### config.mk
export PLATFORM = ihp-sg13g2
export DESIGN_NAME = sipo
export DESIGN_NICKNAME = d
export VERILOG_FILES = /design/src/rtl/sipo.sv
export SDC_FILE = /design/constraint.sdc
export NUM_CORES = 1
export LEC_CHECK = 0
export ABC_AREA = 1
export BUFFER_PORTS_ARGS = -buffer_cell sg13g2_buf_2
export CORE_ASPECT_RATIO = 1.25
export CORE_MARGIN = 20
export CORE_UTILIZATION = 55
export CTS_CLUSTER_DIAMETER = 80
export CTS_CLUSTER_SIZE = 8
export DETAILED_ROUTE_END_ITERATION = 16
export PLACE_DENSITY = 0.79
export SLEW_MARGIN = 20
export SYNTH_ARGS = -nofsm -noshare
export SYNTH_HDL_FRONTEND = slang
export SYNTH_SLANG_ARGS = --single-unit
### constraint.sdc
create_clock -name clk -period 1.2 [get_ports clk]
set_input_delay 0.24 -clock clk [delete_from_list [all_inputs] [get_ports clk]]
set_output_delay 0.24 -clock clk [all_outputs]
set_load 0.02 [all_outputs]
### src/rtl/sipo.sv
// rtl/sipo.sv - serial-in/parallel-out receiver paired with the piso transmitter
module sipo #(
  parameter int WIDTH      = 42,
  parameter int EXTRA_BITS = 9
) (
  input  logic             clk,
  input  logic             rst,
  input  logic             start,
  input  logic             data_in,
  output logic [WIDTH-1:0] data_out,
  output logic             valid,
  output logic             busy
);

  localparam int CW = $clog2(WIDTH + EXTRA_BITS + 2);
  localparam logic [CW-1:0] SKIP_LOAD  = CW'(EXTRA_BITS + 1);
  localparam logic [CW-1:0] SHIFT_LOAD = CW'(WIDTH);
  localparam logic [CW-1:0] CNT_ONE    = CW'(1);

  typedef enum logic [1:0] {
    IDLE,
    SKIP,
    SHIFT
  } state_t;

  state_t           state_q, state_d;
  logic [CW-1:0]    cnt_q, cnt_d;
  logic [WIDTH-1:0] shift_q, shift_d;
  logic             done;

  always_comb begin
    state_d = state_q;
    cnt_d   = cnt_q;
    shift_d = shift_q;
    done    = 1'b0;
    case (state_q)
      IDLE: ;
      SKIP: begin
        if (cnt_q == CNT_ONE) begin
          state_d = SHIFT;
          cnt_d   = SHIFT_LOAD;
        end else begin
          cnt_d = cnt_q - CNT_ONE;
        end
      end
      SHIFT: begin
        shift_d = {shift_q[WIDTH-2:0], data_in};
        cnt_d   = cnt_q - CNT_ONE;
        if (cnt_q == CNT_ONE) begin
          done    = 1'b1;
          state_d = IDLE;
        end
      end
      default: state_d = IDLE;
    endcase
    // A start always opens a fresh frame, even mid-frame or on the completion edge.
    if (start) begin
      state_d = SKIP;
      cnt_d   = SKIP_LOAD;
    end
  end

  always_ff @(posedge clk) begin
    if (rst) begin
      state_q  <= IDLE;
      cnt_q    <= '0;
      shift_q  <= '0;
      data_out <= '0;
      valid    <= 1'b0;
      busy     <= 1'b0;
    end else begin
      state_q <= state_d;
      cnt_q   <= cnt_d;
      shift_q <= shift_d;
      valid   <= done;
      busy    <= (state_d != IDLE);
      if (done) data_out <= shift_d;
    end
  end

endmodule

**Yosys cells after proc, flatten, opt, wreduce, memory -nomap -nowiden**

Index checks and enable logic that the tools add are counted.

- Bits in registers: 94
- Input port bits: 4
- Output and inout port bits: 44
- Logic and storage cells: 26

- Add/sub/neg operators: 1
- Eq/ne operators: 3
- Multiplexer cells: 10
- Reduce and logical (&&, ||, !) cells: 5

Operators with widths:

| operator | count |
|---|---|
| $mux 42 | 1 |
| $pmux 6 s2 | 1 |
| $eq 6x1->1 const B | 1 |
| $mux 2 | 3 |
| $mux 6 | 1 |
| $pmux 2 s3 | 1 |
| $sub 6x1->6 const B | 1 |
| $mux 4 | 1 |
| $reduce_bool 2->1 | 2 |
| $reduce_bool 3->1 | 1 |
| $eq 2x1->1 const B | 1 |
| $eq 2x2->1 const B | 1 |
| $logic_not 2->1 | 1 |
| $mux 1 | 2 |
| $reduce_or 2->1 | 1 |

**Logic depth before layout (Yosys ltp)**

Gate-level depths: netlist of run 1.

- Depth after elaboration: 5
- Depth in mapped cells: 10
- Mapped depth without buffers: 8

**Least setup slack after synthesis of run 1**

No wires, ideal clock.

- Path kind: reg-to-reg
- From: register cnt_q[0]
- To: register data_out[0]
- Library setup time: 0.119 ns
- Arrival: 0.937 ns
- Slack: 0.144 ns
- Cell stages (with the launch flop): 11
- Path buffers: 2
- Cell sequence: dfrbpq_1 inv_1 nor3_2 nand2_2 inv_2 nand2_2 buf_4 nor2_2 buf_8 nand2_2 nand2_1

- Longest elaborated chain between the ends: 3

RTL lines:

| item | line | source |
|---|---|---|
| start: declaration | 27 | `logic [CW-1:0] cnt_q, cnt_d;` |
| start signal: assignment | 73 | `cnt_q <= cnt_d;` |
| $eq 6x1->1 | 49 | `if (cnt_q == CNT_ONE) begin` |
| $mux 1 | 49 |  |
| $mux 1 | 36 | `case (state_q)` |
| end signal: assignment | 77 | `if (done) data_out <= shift_d;` |
| end: declaration | 10 | `output logic [WIDTH-1:0] data_out,` |

Every way passes these cells.
A chain may end at the register's enable or synchronous reset.

**Worst setup path after layout of run 1**

- From: register cnt_q[0]
- To: register data_out[14]

The elaborated chain is that of the path after synthesis.

==> metrics.csv, run 1 <==
stage,metric,value,unit
global_route,grt.busiest_layer,Metal2,
final_layout,final_cells,604,
power,powerDensity,670,nW/µm²
route,dr.pass1.iters,4,
route,wl_metal4,252,µm
synthesis,synth_cell_types,21,
setup_path,endpoint_kind,flip-flop,
timing,rsz0062_at_grt,no,
setup_path,worstPathArrival,1340,ps
synthesis,synth.area.top_cells,"dfrbpq_1, a21oi_1, nand2_2",
clocking,cts.sinks,93,
power,seq_power_share,69.2,%
setup_path,ff2ff_setup_slack,80,ps
synthesis,yosys_register_bits,93,
synthesis,synth-simple-area-share,19.1,%
timing,tightestPinTransition,211,ps
clocking,cts_buffers,17,
global_route,grtUsagemetal2,19.7,%
route,viasPerCell,5.05,
setup_path,cp-start-kind,flip-flop,
final_layout,antenna_cells,0,
route,route.detailed.drc,0,
route,wl_metal2,7.14,mm
timing,setup-violations-final,0,
power,power_frac_clock,28.5,%
placement,hpwl,9.00,mm
timing,layout_min_cycle_time,1120,ps
route,dr_wl_metal3,4.38,mm
placement,gp_congestion,0.482,
setup_path,cp_data_required_time,1420,ps
route,routedWlPerCell,19.5,µm
clocking,clk_latency,340,ps
global_route,metal4_usage,0,%
floorplanning,core,12900,µm²
clocking,path_clk_slew,30,ps
flow_run,drv_cap,0,
synthesis,synth_top_area_cell,dfrbpq_1,
power,switching_power,842,µW
floorplanning,die_h,169,µm
setup_path,reg2reg_depth,10,
setup_path,reg2reg_to,data_out[14],
placement,place_inst,576,
floorplanning,num_rows,33,
final_layout,nNetsFinal,607,
clocking,cts_root_buf,buf_4,
route,antenna_violating_nets_post_route,0,
synthesis,synth_comb_area_leader,simple AND/OR/NAND/NOR gates,
timing,fin_hold_ws,70.4,ps
floorplanning,dieArea,24300,µm²
placement,place_area,8590,µm²
timing,fin_crit_sh,93.3,%
setup_path,crit_path_max_fanout,6,
global_route,gr-usage-all-layers,7.00,%
setup_path,path_class,flip-flop to flip-flop,
min_path,hp-class,input port to flip-flop,
synthesis,yosysWarnings,1,
power,ir_drop,0.00717,V
final_layout,fillers,610,
floorplanning,ios,48,
final_layout,syn2layout_area_growth,23.7,%
timing,hold_viol_final,0,
global_route,grt_antenna_before_repair,0,
final_layout,final_core_util,70.8,%
power,intPower,5.26,mW
clocking,cts_buffer_depth,2,
timing,finalMaxSlewViolations,0,
global_route,grt_pass1_wl,19.2,mm
route,drt_first_iter_violations,126,
setup_path,r2r-start,cnt_q[0],
timing,tns,0,ps
global_route,grt_pass1_vias,3087,
final_layout,drive_above_1_share,21.0,%
synthesis,synth_seq_area_share,61.9,%
global_route,grt_util_metal3,9.42,%
placement,port-buffer-count,47,
timing,clock.fmax,894,MHz
clocking,cts_tree,built,
min_path,whs_path_depth,2,
outcome,violations,fanout limit,
timing,fanout_violations,1,
clocking,ctsHtreeMaxLevel,4,
global_route,grt_max_degree,17,
synthesis,synth_top_area_share,61.9,%
floorplanning,die_w,143,µm
timing,slew_headroom,91.6,%
final_layout,fin_area,9110,µm²
synthesis,synthCells,418,
outcome,outcome,"finished, violations left",
synthesis,synth.area.mux_share,0,%
power,swShare,13.8,%
floorplanning,start_util,57.2,%
route,vias,3053,
power,leakage,283,nW
timing,finClkSkew,2.19,ps
floorplanning,n_tap_cell,0,
power,pwr-share-comb,2.3,%
synthesis,avgSynthCellArea,17.6,µm²
route,drt_wl_total,11.8,mm
synthesis,netlist_area,7360,µm²
synthesis,synth-xor-area-share,0.394,%
synthesis,synth_compound_area_share,11.5,%
min_path,hold-path-endpoint,cnt_q[1],
min_path,hold_start,rst,
global_route,grt_remaining_overflow,0,
==> state kept, by name, indices dropped and copies added, names as in the netlist <==
signal	flops
state_q	2
data_out	42
valid	1
cnt_q	6
shift_q	41
busy	1
==> Yosys cell counts <==
| master | n |
|---|---|
| a21oi_1 | 51 |
| nand2_1 | 56 |
| nor2_2 | 1 |
| nand2b_1 | 1 |
| o21ai_1 | 41 |
| xnor2_1 | 2 |
| a21o_1 | 1 |
| buf_4 | 1 |
| buf_1 | 21 |
| tiehi | 1 |
| nand3_1 | 44 |
| nor2b_1 | 1 |
| buf_8 | 4 |
| nor3_2 | 2 |
| inv_2 | 2 |
| nor3_1 | 3 |
| inv_1 | 44 |
| nor2_1 | 6 |
| dfrbpq_1 | 93 |
| and3_1 | 1 |
| nand2_2 | 42 |
==> placed cells by master, fill, tap and decap left out <==
cell type | synthesis | layout
tiehi | 1 | 93
dfrbpq_1 | 93 | 92
nand2_1 | 56 | 56
buf_2 | 0 | 55
a21oi_1 | 51 | 51
inv_1 | 44 | 47
nand3_1 | 44 | 44
nand2_2 | 42 | 42
o21ai_1 | 41 | 41
buf_1 | 21 | 38
buf_8 | 4 | 22
nor2_1 | 6 | 6
nor3_1 | 3 | 3
nor3_2 | 2 | 2
inv_2 | 2 | 2
xnor2_1 | 2 | 2
buf_4 | 1 | 2
nor2_2 | 1 | 1
nand2b_1 | 1 | 1
nor2b_1 | 1 | 1
and3_1 | 1 | 1
a21o_1 | 1 | 1
dfrbpq_2 | 0 | 1
==> power by group through the flow <==
stage / sequential, mW / clock (mW) / combinational (mW)
2_1_floorplan: 4.27 / 0 / 0.0965
3_3_place_gp: 4.27 / 0 / 0.130
3_5_place_dp: 4.27 / 0 / 0.133
4_1_cts: 4.22 / 1.79 / 0.135
5_1_grt: 4.22 / 1.90 / 0.164
6_report: 4.22 / 1.74 / 0.141
==> cell type report <==
| type | instances | area (µm²) | share of cell area, % |
|---|---|---|---|
| tie cells | 93 | 675 | 7.41 |
| clock inverters | 3 | 16.3 | 0.179 |
| multi-input cells | 252 | 2280 | 25.1 |
| clock buffers | 17 | 392 | 4.30 |
| flip-flops and latches | 93 | 4560 | 50.0 |
| repair buffers | 100 | 931 | 10.2 |
| inverters | 46 | 254 | 2.79 |
==> worst max path at each step <==
stage | slack [ps] | cells after the start | start | endpoint
6_report | 80 | 10 | cnt_q[0] | data_out[14]
5_1_grt | 6 | 9 | cnt_q[2] | data_out[19]
4_1_cts | 7 | 10 | cnt_q[0] | data_out[30]
3_5_place_dp | 10 | 8 | cnt_q[3] | data_out[40]
3_3_place_gp | 80 | 10 | cnt_q[0] | data_out[31]
2_1_floorplan | 140 | 10 | cnt_q[0] | data_out[0]
==> stage by stage <==
stage	setup slack, ps	power, mW
finish	80.9	6.11
floorplan	144	4.36
detailed placement	12.4	4.40
CTS	7.17	6.14
global placement	75.0	4.40
global route	5.94	6.28
==> cell families after synthesis <==
family / after synthesis
other: 1
DFF: 93
buffers and inverters: 72
AOI/OAI and AO/OA: 93
xor gates and xnor gates: 2
and+or+nand+nor: 157
==> routing by layer <==
layer / part of all wire [%] / vias up
Metal5: 0 / -
Metal4: 2.1 / 0
Metal3: 37 / 47
Metal2: 61 / 1291
Metal1: - / 1715
==> worst max-delay path, stage by stage (launching register included) <==
cell      delay [ps]
dfrbpq_2         200
inv_1             60
nor3_2            90
nand2_2           80
inv_2             40
nand2_2           80
nor2_2           130
buf_8            110
buf_1             90
nand2_1           70
nand2_1           40
==> what timing repair did <==
action                                 4_1_cts  5_1_grt
resized for setup                            4        7
setup buffers                                1        7
pin swaps                                    1        2
hold buffers                                 0        0
setup endpoints to repair                   28       35
endpoints found under the hold margin        0        0
Note: power is estimated with default switching activity, not from simulation.
==> run 2: changes to the inputs <==
--- a/config.mk
+++ b/config.mk
@@ -11,9 +11,8 @@
 export CORE_MARGIN = 20
 export CORE_UTILIZATION = 55
 export CTS_CLUSTER_DIAMETER = 80
-export CTS_CLUSTER_SIZE = 8
 export DETAILED_ROUTE_END_ITERATION = 16
-export PLACE_DENSITY = 0.79
+export PLACE_DENSITY = 0.87
 export SLEW_MARGIN = 20
 export SYNTH_ARGS = -nofsm -noshare
 export SYNTH_HDL_FRONTEND = slang
==> metrics.csv, run 2 (synthesis gave the netlist of run 1 again) <==
stage,metric,value,unit,change
clocking,holdBufCountCts,0,,unchanged
route,drt_wl_total,11.7,mm,-0.70%
power,switching_power,842,µW,about the same
final_layout,fin_area,9030,µm²,-0.84%
setup_path,critical-path-max-stage-delay,210,ps,about the same
final_layout,syn2layout_area_growth,22.7,%,
final_layout,largest-register,data_out,,
clocking,cts_buffers,17,,unchanged
power,power_frac_clock,28.5,%,about the same
global_route,grt_max_degree,17,,unchanged
setup_path,reg2reg_to,data_out[34],,
floorplanning,die_w,143,µm,unchanged
flow_run,drv_cap,0,,unchanged
floorplanning,ios,48,,unchanged
setup_path,path_class,flip-flop to flip-flop,,
final_layout,reg_top3,"data_out x42, shift_q x41, cnt_q x6",,
timing,clock.fmax,900,MHz,+0.73%
route,vias,3059,,+0.20%
setup_path,cpMaxStageDelayCell,dfrbpq_1,,
power,intPower,5.26,mW,about the same
global_route,grt_pass1_vias,3085,,-0.065%
floorplanning,num_rows,33,,unchanged
placement,place_inst,576,,unchanged
final_layout,drive_above_1_share,21.6,%,+0.55 points
min_path,hold-path-endpoint,cnt_q[1],,
global_route,gr-usage-all-layers,7.03,%,+0.025 points
floorplanning,die_h,169,µm,unchanged
power,finalPower,6.10,mW,about the same
clocking,clk_latency,340,ps,about the same
clocking,path_clk_slew,40,ps,about the same
floorplanning,start_util,57.2,%,unchanged
timing,finalMaxSlewViolations,0,,unchanged
power,leakage,289,nW,+2.2%
setup_path,r2r-start,cnt_q[0],,
setup_path,reg2reg_depth,10,,unchanged
route,routedWlPerCell,19.5,µm,+0.30%
final_layout,layout_common_cells,"dfrbpq_1, tiehi, buf_2",,
placement,place_area,8590,µm²,about the same
timing,fin_hold_ws,67.3,ps,-3.07 ps
setup_path,cp_cell_sequence,"inv_1, nor3_2, nand2_2, inv_2, nand2_2, buf_4, buf_4, buf_2, nand3_1, nand2_1",,
timing,fin_ws,89.0,ps,+8.12 ps
power,powerDensity,676,nW/µm²,+0.81%
route,antenna_violating_nets_post_route,0,,unchanged
global_route,grt_antenna_before_repair,0,,unchanged
placement,hpwl,9.10,mm,+1.1%
power,pwr-share-comb,2.3,%,about the same
timing,layout_min_cycle_time,1110,ps,-8.12 ps
final_layout,regArea,4560,µm²,about the same
clocking,cts_buffer_depth,2,,unchanged
placement,gp_congestion,0.490,,+1.7%
setup_path,cp_data_required_time,1420,ps,about the same
setup_path,crit_path_max_fanout,8,,+2
floorplanning,dieArea,24300,µm²,unchanged
clocking,cts.sinks,93,,unchanged
route,dr.pass1.iters,4,,unchanged
route,viasPerCell,5.12,,+1.2%
route,route.detailed.drc,0,,unchanged
final_layout,multi_input_area,2280,µm²,unchanged
setup_path,worstPathArrival,1330,ps,about the same
timing,setup-violations-final,0,,unchanged
final_layout,final_cells,598,,-0.99%
setup_path,ff2ff_setup_slack,90,ps,about the same
clocking,ctsHtreeMaxLevel,4,,unchanged
route,drt_first_iter_violations,142,,+13%
clocking,cts_tree,built,,
placement,port-buffer-count,47,,unchanged
floorplanning,core,12900,µm²,unchanged
timing,tightestPinTransition,212,ps,+0.627 ps
timing,hold_viol_final,0,,unchanged
min_path,hp-class,input port to flip-flop,,
setup_path,endpoint_kind,flip-flop,,
timing,finClkSkew,5.57,ps,+3.38 ps
placement,preCtsSetupSlack,58.0,ps,+45.7 ps
final_layout,largest_reg_flops,42,,unchanged
timing,fanout_violations,1,,unchanged
floorplanning,n_tap_cell,0,,unchanged
outcome,outcome,"finished, violations left",,
final_layout,antenna_cells,0,,unchanged
timing,fin_crit_sh,92.6,%,-0.68 points
min_path,hold_start,rst,,
min_path,whs_path_depth,2,,unchanged
clocking,cts_root_buf,buf_4,,
power,swShare,13.8,%,about the same
global_route,grt_pass1_wl,19.1,mm,about the same
final_layout,nNetsFinal,601,,-0.99%
global_route,grt_remaining_overflow,0,,unchanged
final_layout,fillers,592,,-3.0%
timing,slew_headroom,91.5,%,about the same
power,ir_drop,0.00677,V,-5.5%
setup_path,cp-start-kind,flip-flop,,
outcome,violations,fanout limit,,
power,seq_power_share,69.2,%,about the same
==> run 2: layout make-up <==
class	count	share of cell area [%]
Timing Repair Buffer	94	9.48
Multi-Input combinational cell	252	25.3
Sequential cell	93	50.4
Inverter	46	2.81
Clock buffer	17	4.34
Clock inverter	3	0.181
Tie cell	93	7.47
==> run 2: how the worst max path moves through the flow <==
stage	to	slack, ps	from
floorplan	data_out[0]	140	cnt_q[0]
global placement	data_out[18]	110	cnt_q[0]
detailed placement	data_out[34]	60	cnt_q[3]
CTS	data_out[34]	40	cnt_q[3]
global route	data_out[27]	-4	cnt_q[2]
finish	data_out[34]	90	cnt_q[0]
==> run 2: routing by layer <==
| layer | GRT usage, % | up-vias | wire (µm) |
|---|---|---|---|
| Metal5 | 0 | - | 0 |
| Metal4 | 0 | 0 | 224 |
| Metal3 | 9.64 | 46 | 4260 |
| Metal2 | 19.5 | 1319 | 7200 |
| Metal1 | - | 1694 | - |
==> run 2: stage by stage <==
stage	util [%]	setup TNS, ps
finish	70.2	0
global route	70.2	-11.6
CTS	69.9	0
detailed placement	66.8	0
global placement	66.8	0
floorplan	-	0
==> run 2: repair_timing <==
action                     CTS  global route
gates resized for setup      0             6
setup endpoints to repair    0            34
setup buffers                0             2
==> run 2: power groups by stage <==
stage,registers [mW],logic (mW),clock network [mW]
final,4.22,0.142,1.74
after detailed placement,4.27,0.131,0
after global placement,4.27,0.127,0
after global routing,4.22,0.163,1.89
after floorplan,4.27,0.0965,0
after CTS,4.22,0.131,1.79
==> run 2: critical path, delay by kind of cell, from the launching register on <==
| kind | cells | cell delay, ps |
|---|---|---|
| flip-flops | 1 | 210 |
| buffers and inverters | 5 | 420 |
| AND/OR/NAND/NOR | 5 | 370 |
==> run 3: changes to the inputs <==
--- a/config.mk
+++ b/config.mk
@@ -13,6 +13,7 @@
 export CTS_CLUSTER_DIAMETER = 80
 export DETAILED_ROUTE_END_ITERATION = 16
 export PLACE_DENSITY = 0.87
+export SETUP_SLACK_MARGIN = 0.02
 export SLEW_MARGIN = 20
 export SYNTH_ARGS = -nofsm -noshare
 export SYNTH_HDL_FRONTEND = slang
==> constraint.sdc (replaced) <==
create_clock -name clk -period 1.1 [get_ports clk]
set_input_delay 0.22 -clock clk [delete_from_list [all_inputs] [get_ports clk]]
set_output_delay 0.22 -clock clk [all_outputs]
set_load 0.02 [all_outputs]
==> metrics.csv, run 3 (synthesis gave the netlist of run 1 again) <==
stage,metric,value,unit,change
route,vias,3182,,+4.0%
final_layout,fin_area,9400,µm²,+4.1%
global_route,grt_max_degree,17,,unchanged
floorplanning,dieArea,24300,µm²,unchanged
floorplanning,start_util,57.2,%,unchanged
setup_path,cp_data_required_time,1310,ps,-110 ps
timing,fin_hold_ws,79.3,ps,+12.0 ps
final_layout,nNetsFinal,611,,+1.7%
setup_path,worstPathArrival,1290,ps,-40 ps
power,ir_drop,0.00826,V,+22%
floorplanning,ios,48,,unchanged
timing,fanout_violations,1,,unchanged
clocking,cts.sinks,93,,unchanged
global_route,grt_remaining_overflow,0,,unchanged
timing,slew_headroom,89.0,%,-2.5 points
placement,hpwl,9.33,mm,+2.5%
power,powerDensity,713,nW/µm²,+5.6%
route,antenna_violating_nets_post_route,0,,unchanged
final_layout,final_core_util,73.0,%,+2.8 points
timing,hold_viol_final,0,,unchanged
clocking,cts_tree,built,,
timing,setup-violations-final,0,,unchanged
clocking,clk_latency,340,ps,about the same
floorplanning,core,12900,µm²,unchanged
power,leakage,289,nW,-0.10%
final_layout,syn2layout_area_growth,27.7,%,
floorplanning,die_h,169,µm,unchanged
route,viasPerCell,5.23,,+2.3%
setup_path,cp-start-kind,flip-flop,,
timing,finalMaxSlewViolations,0,,unchanged
timing,fin_crit_sh,97.6,%,+5.0 points
final_layout,largest-register,data_out,,
placement,place_area,8650,µm²,+0.70%
timing,tns,0,ps,unchanged
route,drt_wl_total,12.9,mm,+10%
clocking,cts_root_buf,buf_4,,
global_route,grt_pass1_vias,3047,,-1.2%
floorplanning,die_w,143,µm,unchanged
final_layout,drive_above_1_share,27.1,%,+5.6 points
setup_path,endpoint_kind,flip-flop,,
final_layout,final_common_cell,tiehi,,
clocking,path_clk_slew,40,ps,about the same
final_layout,reg_top3,"data_out x42, shift_q x41, cnt_q x6",,
timing,finClkSkew,5.10,ps,-0.469 ps
final_layout,antenna_cells,0,,unchanged
clocking,holdBufCountCts,0,,unchanged
flow_run,drv_cap,0,,unchanged
route,routedWlPerCell,21.2,µm,+8.5%
setup_path,ff2ff_setup_slack,30,ps,-60 ps
timing,layout_min_cycle_time,1070,ps,-37.8 ps
timing,rsz0062_at_grt,yes,,
floorplanning,num_rows,33,,unchanged
clocking,cts_buffers,17,,unchanged
timing,clock.fmax,932,MHz,+3.5%
clocking,cts_buffer_depth,2,,unchanged
setup_path,path_class,flip-flop to flip-flop,,
timing,tightestPinTransition,275,ps,+62.8 ps
placement,gp_congestion,0.487,,-0.53%
floorplanning,n_tap_cell,0,,unchanged
final_layout,fillers,518,,-13%
route,route.detailed.drc,0,,unchanged
final_layout,layout_common_cells,"tiehi, dfrbpq_1, buf_2",,
outcome,violations,fanout limit,,
final_layout,largest_reg_flops,42,,unchanged
min_path,hp-class,input port to flip-flop,,
route,dr.pass1.iters,4,,unchanged
setup_path,crit_path_max_fanout,8,,unchanged
placement,port-buffer-count,47,,unchanged
global_route,grt_antenna_before_repair,0,,unchanged
global_route,grt_pass1_wl,19.2,mm,+0.34%
setup_path,reg2reg_depth,9,,-1
clocking,ctsHtreeMaxLevel,4,,unchanged
route,drt_first_iter_violations,154,,+8.5%
placement,preCtsSetupSlack,-65.0,ps,-123 ps
min_path,whs_path_depth,3,,+1
timing,fin_ws,26.8,ps,-62.2 ps
global_route,gr-usage-all-layers,7.11,%,+0.084 points
outcome,outcome,"finished, violations left",,
## run 3: critical path: stages (launching register included)
cell and delay, ps:
dfrbpq_2 200, nor3_2 120, nand2_2 90, inv_2 50
nand2_2 70, nor2_2 120, buf_8 140, buf_16 90
nand2_2 40, nand2_2 40
## run 3: power breakdown
part / switching [mW] / internal, mW / total (mW)
Sequential: 0.0128 / 4.60 / 4.61
Combinational: 0.127 / 0.0530 / 0.181
Clock: 0.811 / 1.10 / 1.92
## run 3: what timing repair did
item | in CTS | in global routing
pin swaps | 4 | 6
resized for setup | 5 | 43
setup endpoints to repair | 31 | 65
setup buffers | 6 | 6
cloned | 0 | 0
## run 3: worst paths after layout
kind / start / to
max: cnt_q[4] / data_out[4]
min: data_in / data_out[0]
max reg2reg: cnt_q[4] / data_out[4]
min reg2reg: shift_q[5] / data_out[6]
## run 3: stage by stage
stage / power [mW] / cells
6_report: 6.71 / 608
5_1_grt: 6.89 / 608
4_1_cts: 6.72 / 602
3_5_place_dp: 4.81 / 576
3_3_place_gp: 4.81 / 576
2_1_floorplan: 4.76 / 510
## run 3: final cells by class
class	count	area, µm²	share of cell area (%)
inverter	46	259	2.76
clock inverter	3	16.3	0.174
timing repair buffer	104	1130	12.0
clock buffer	17	392	4.17
tie	93	675	7.18
multi-input combinational	252	2360	25.1
sequential	93	4570	48.6
## run 3: metal layers
| layer | GRT usage [%] | up-vias | routed length, µm |
|---|---|---|---|
| Metal1 | - | 1716 | - |
| Metal2 | 20.1 | 1358 | 7650 |
| Metal5 | 0 | - | 21 |
| Metal4 | 0 | 2 | 693 |
| Metal3 | 9.51 | 106 | 4530 |
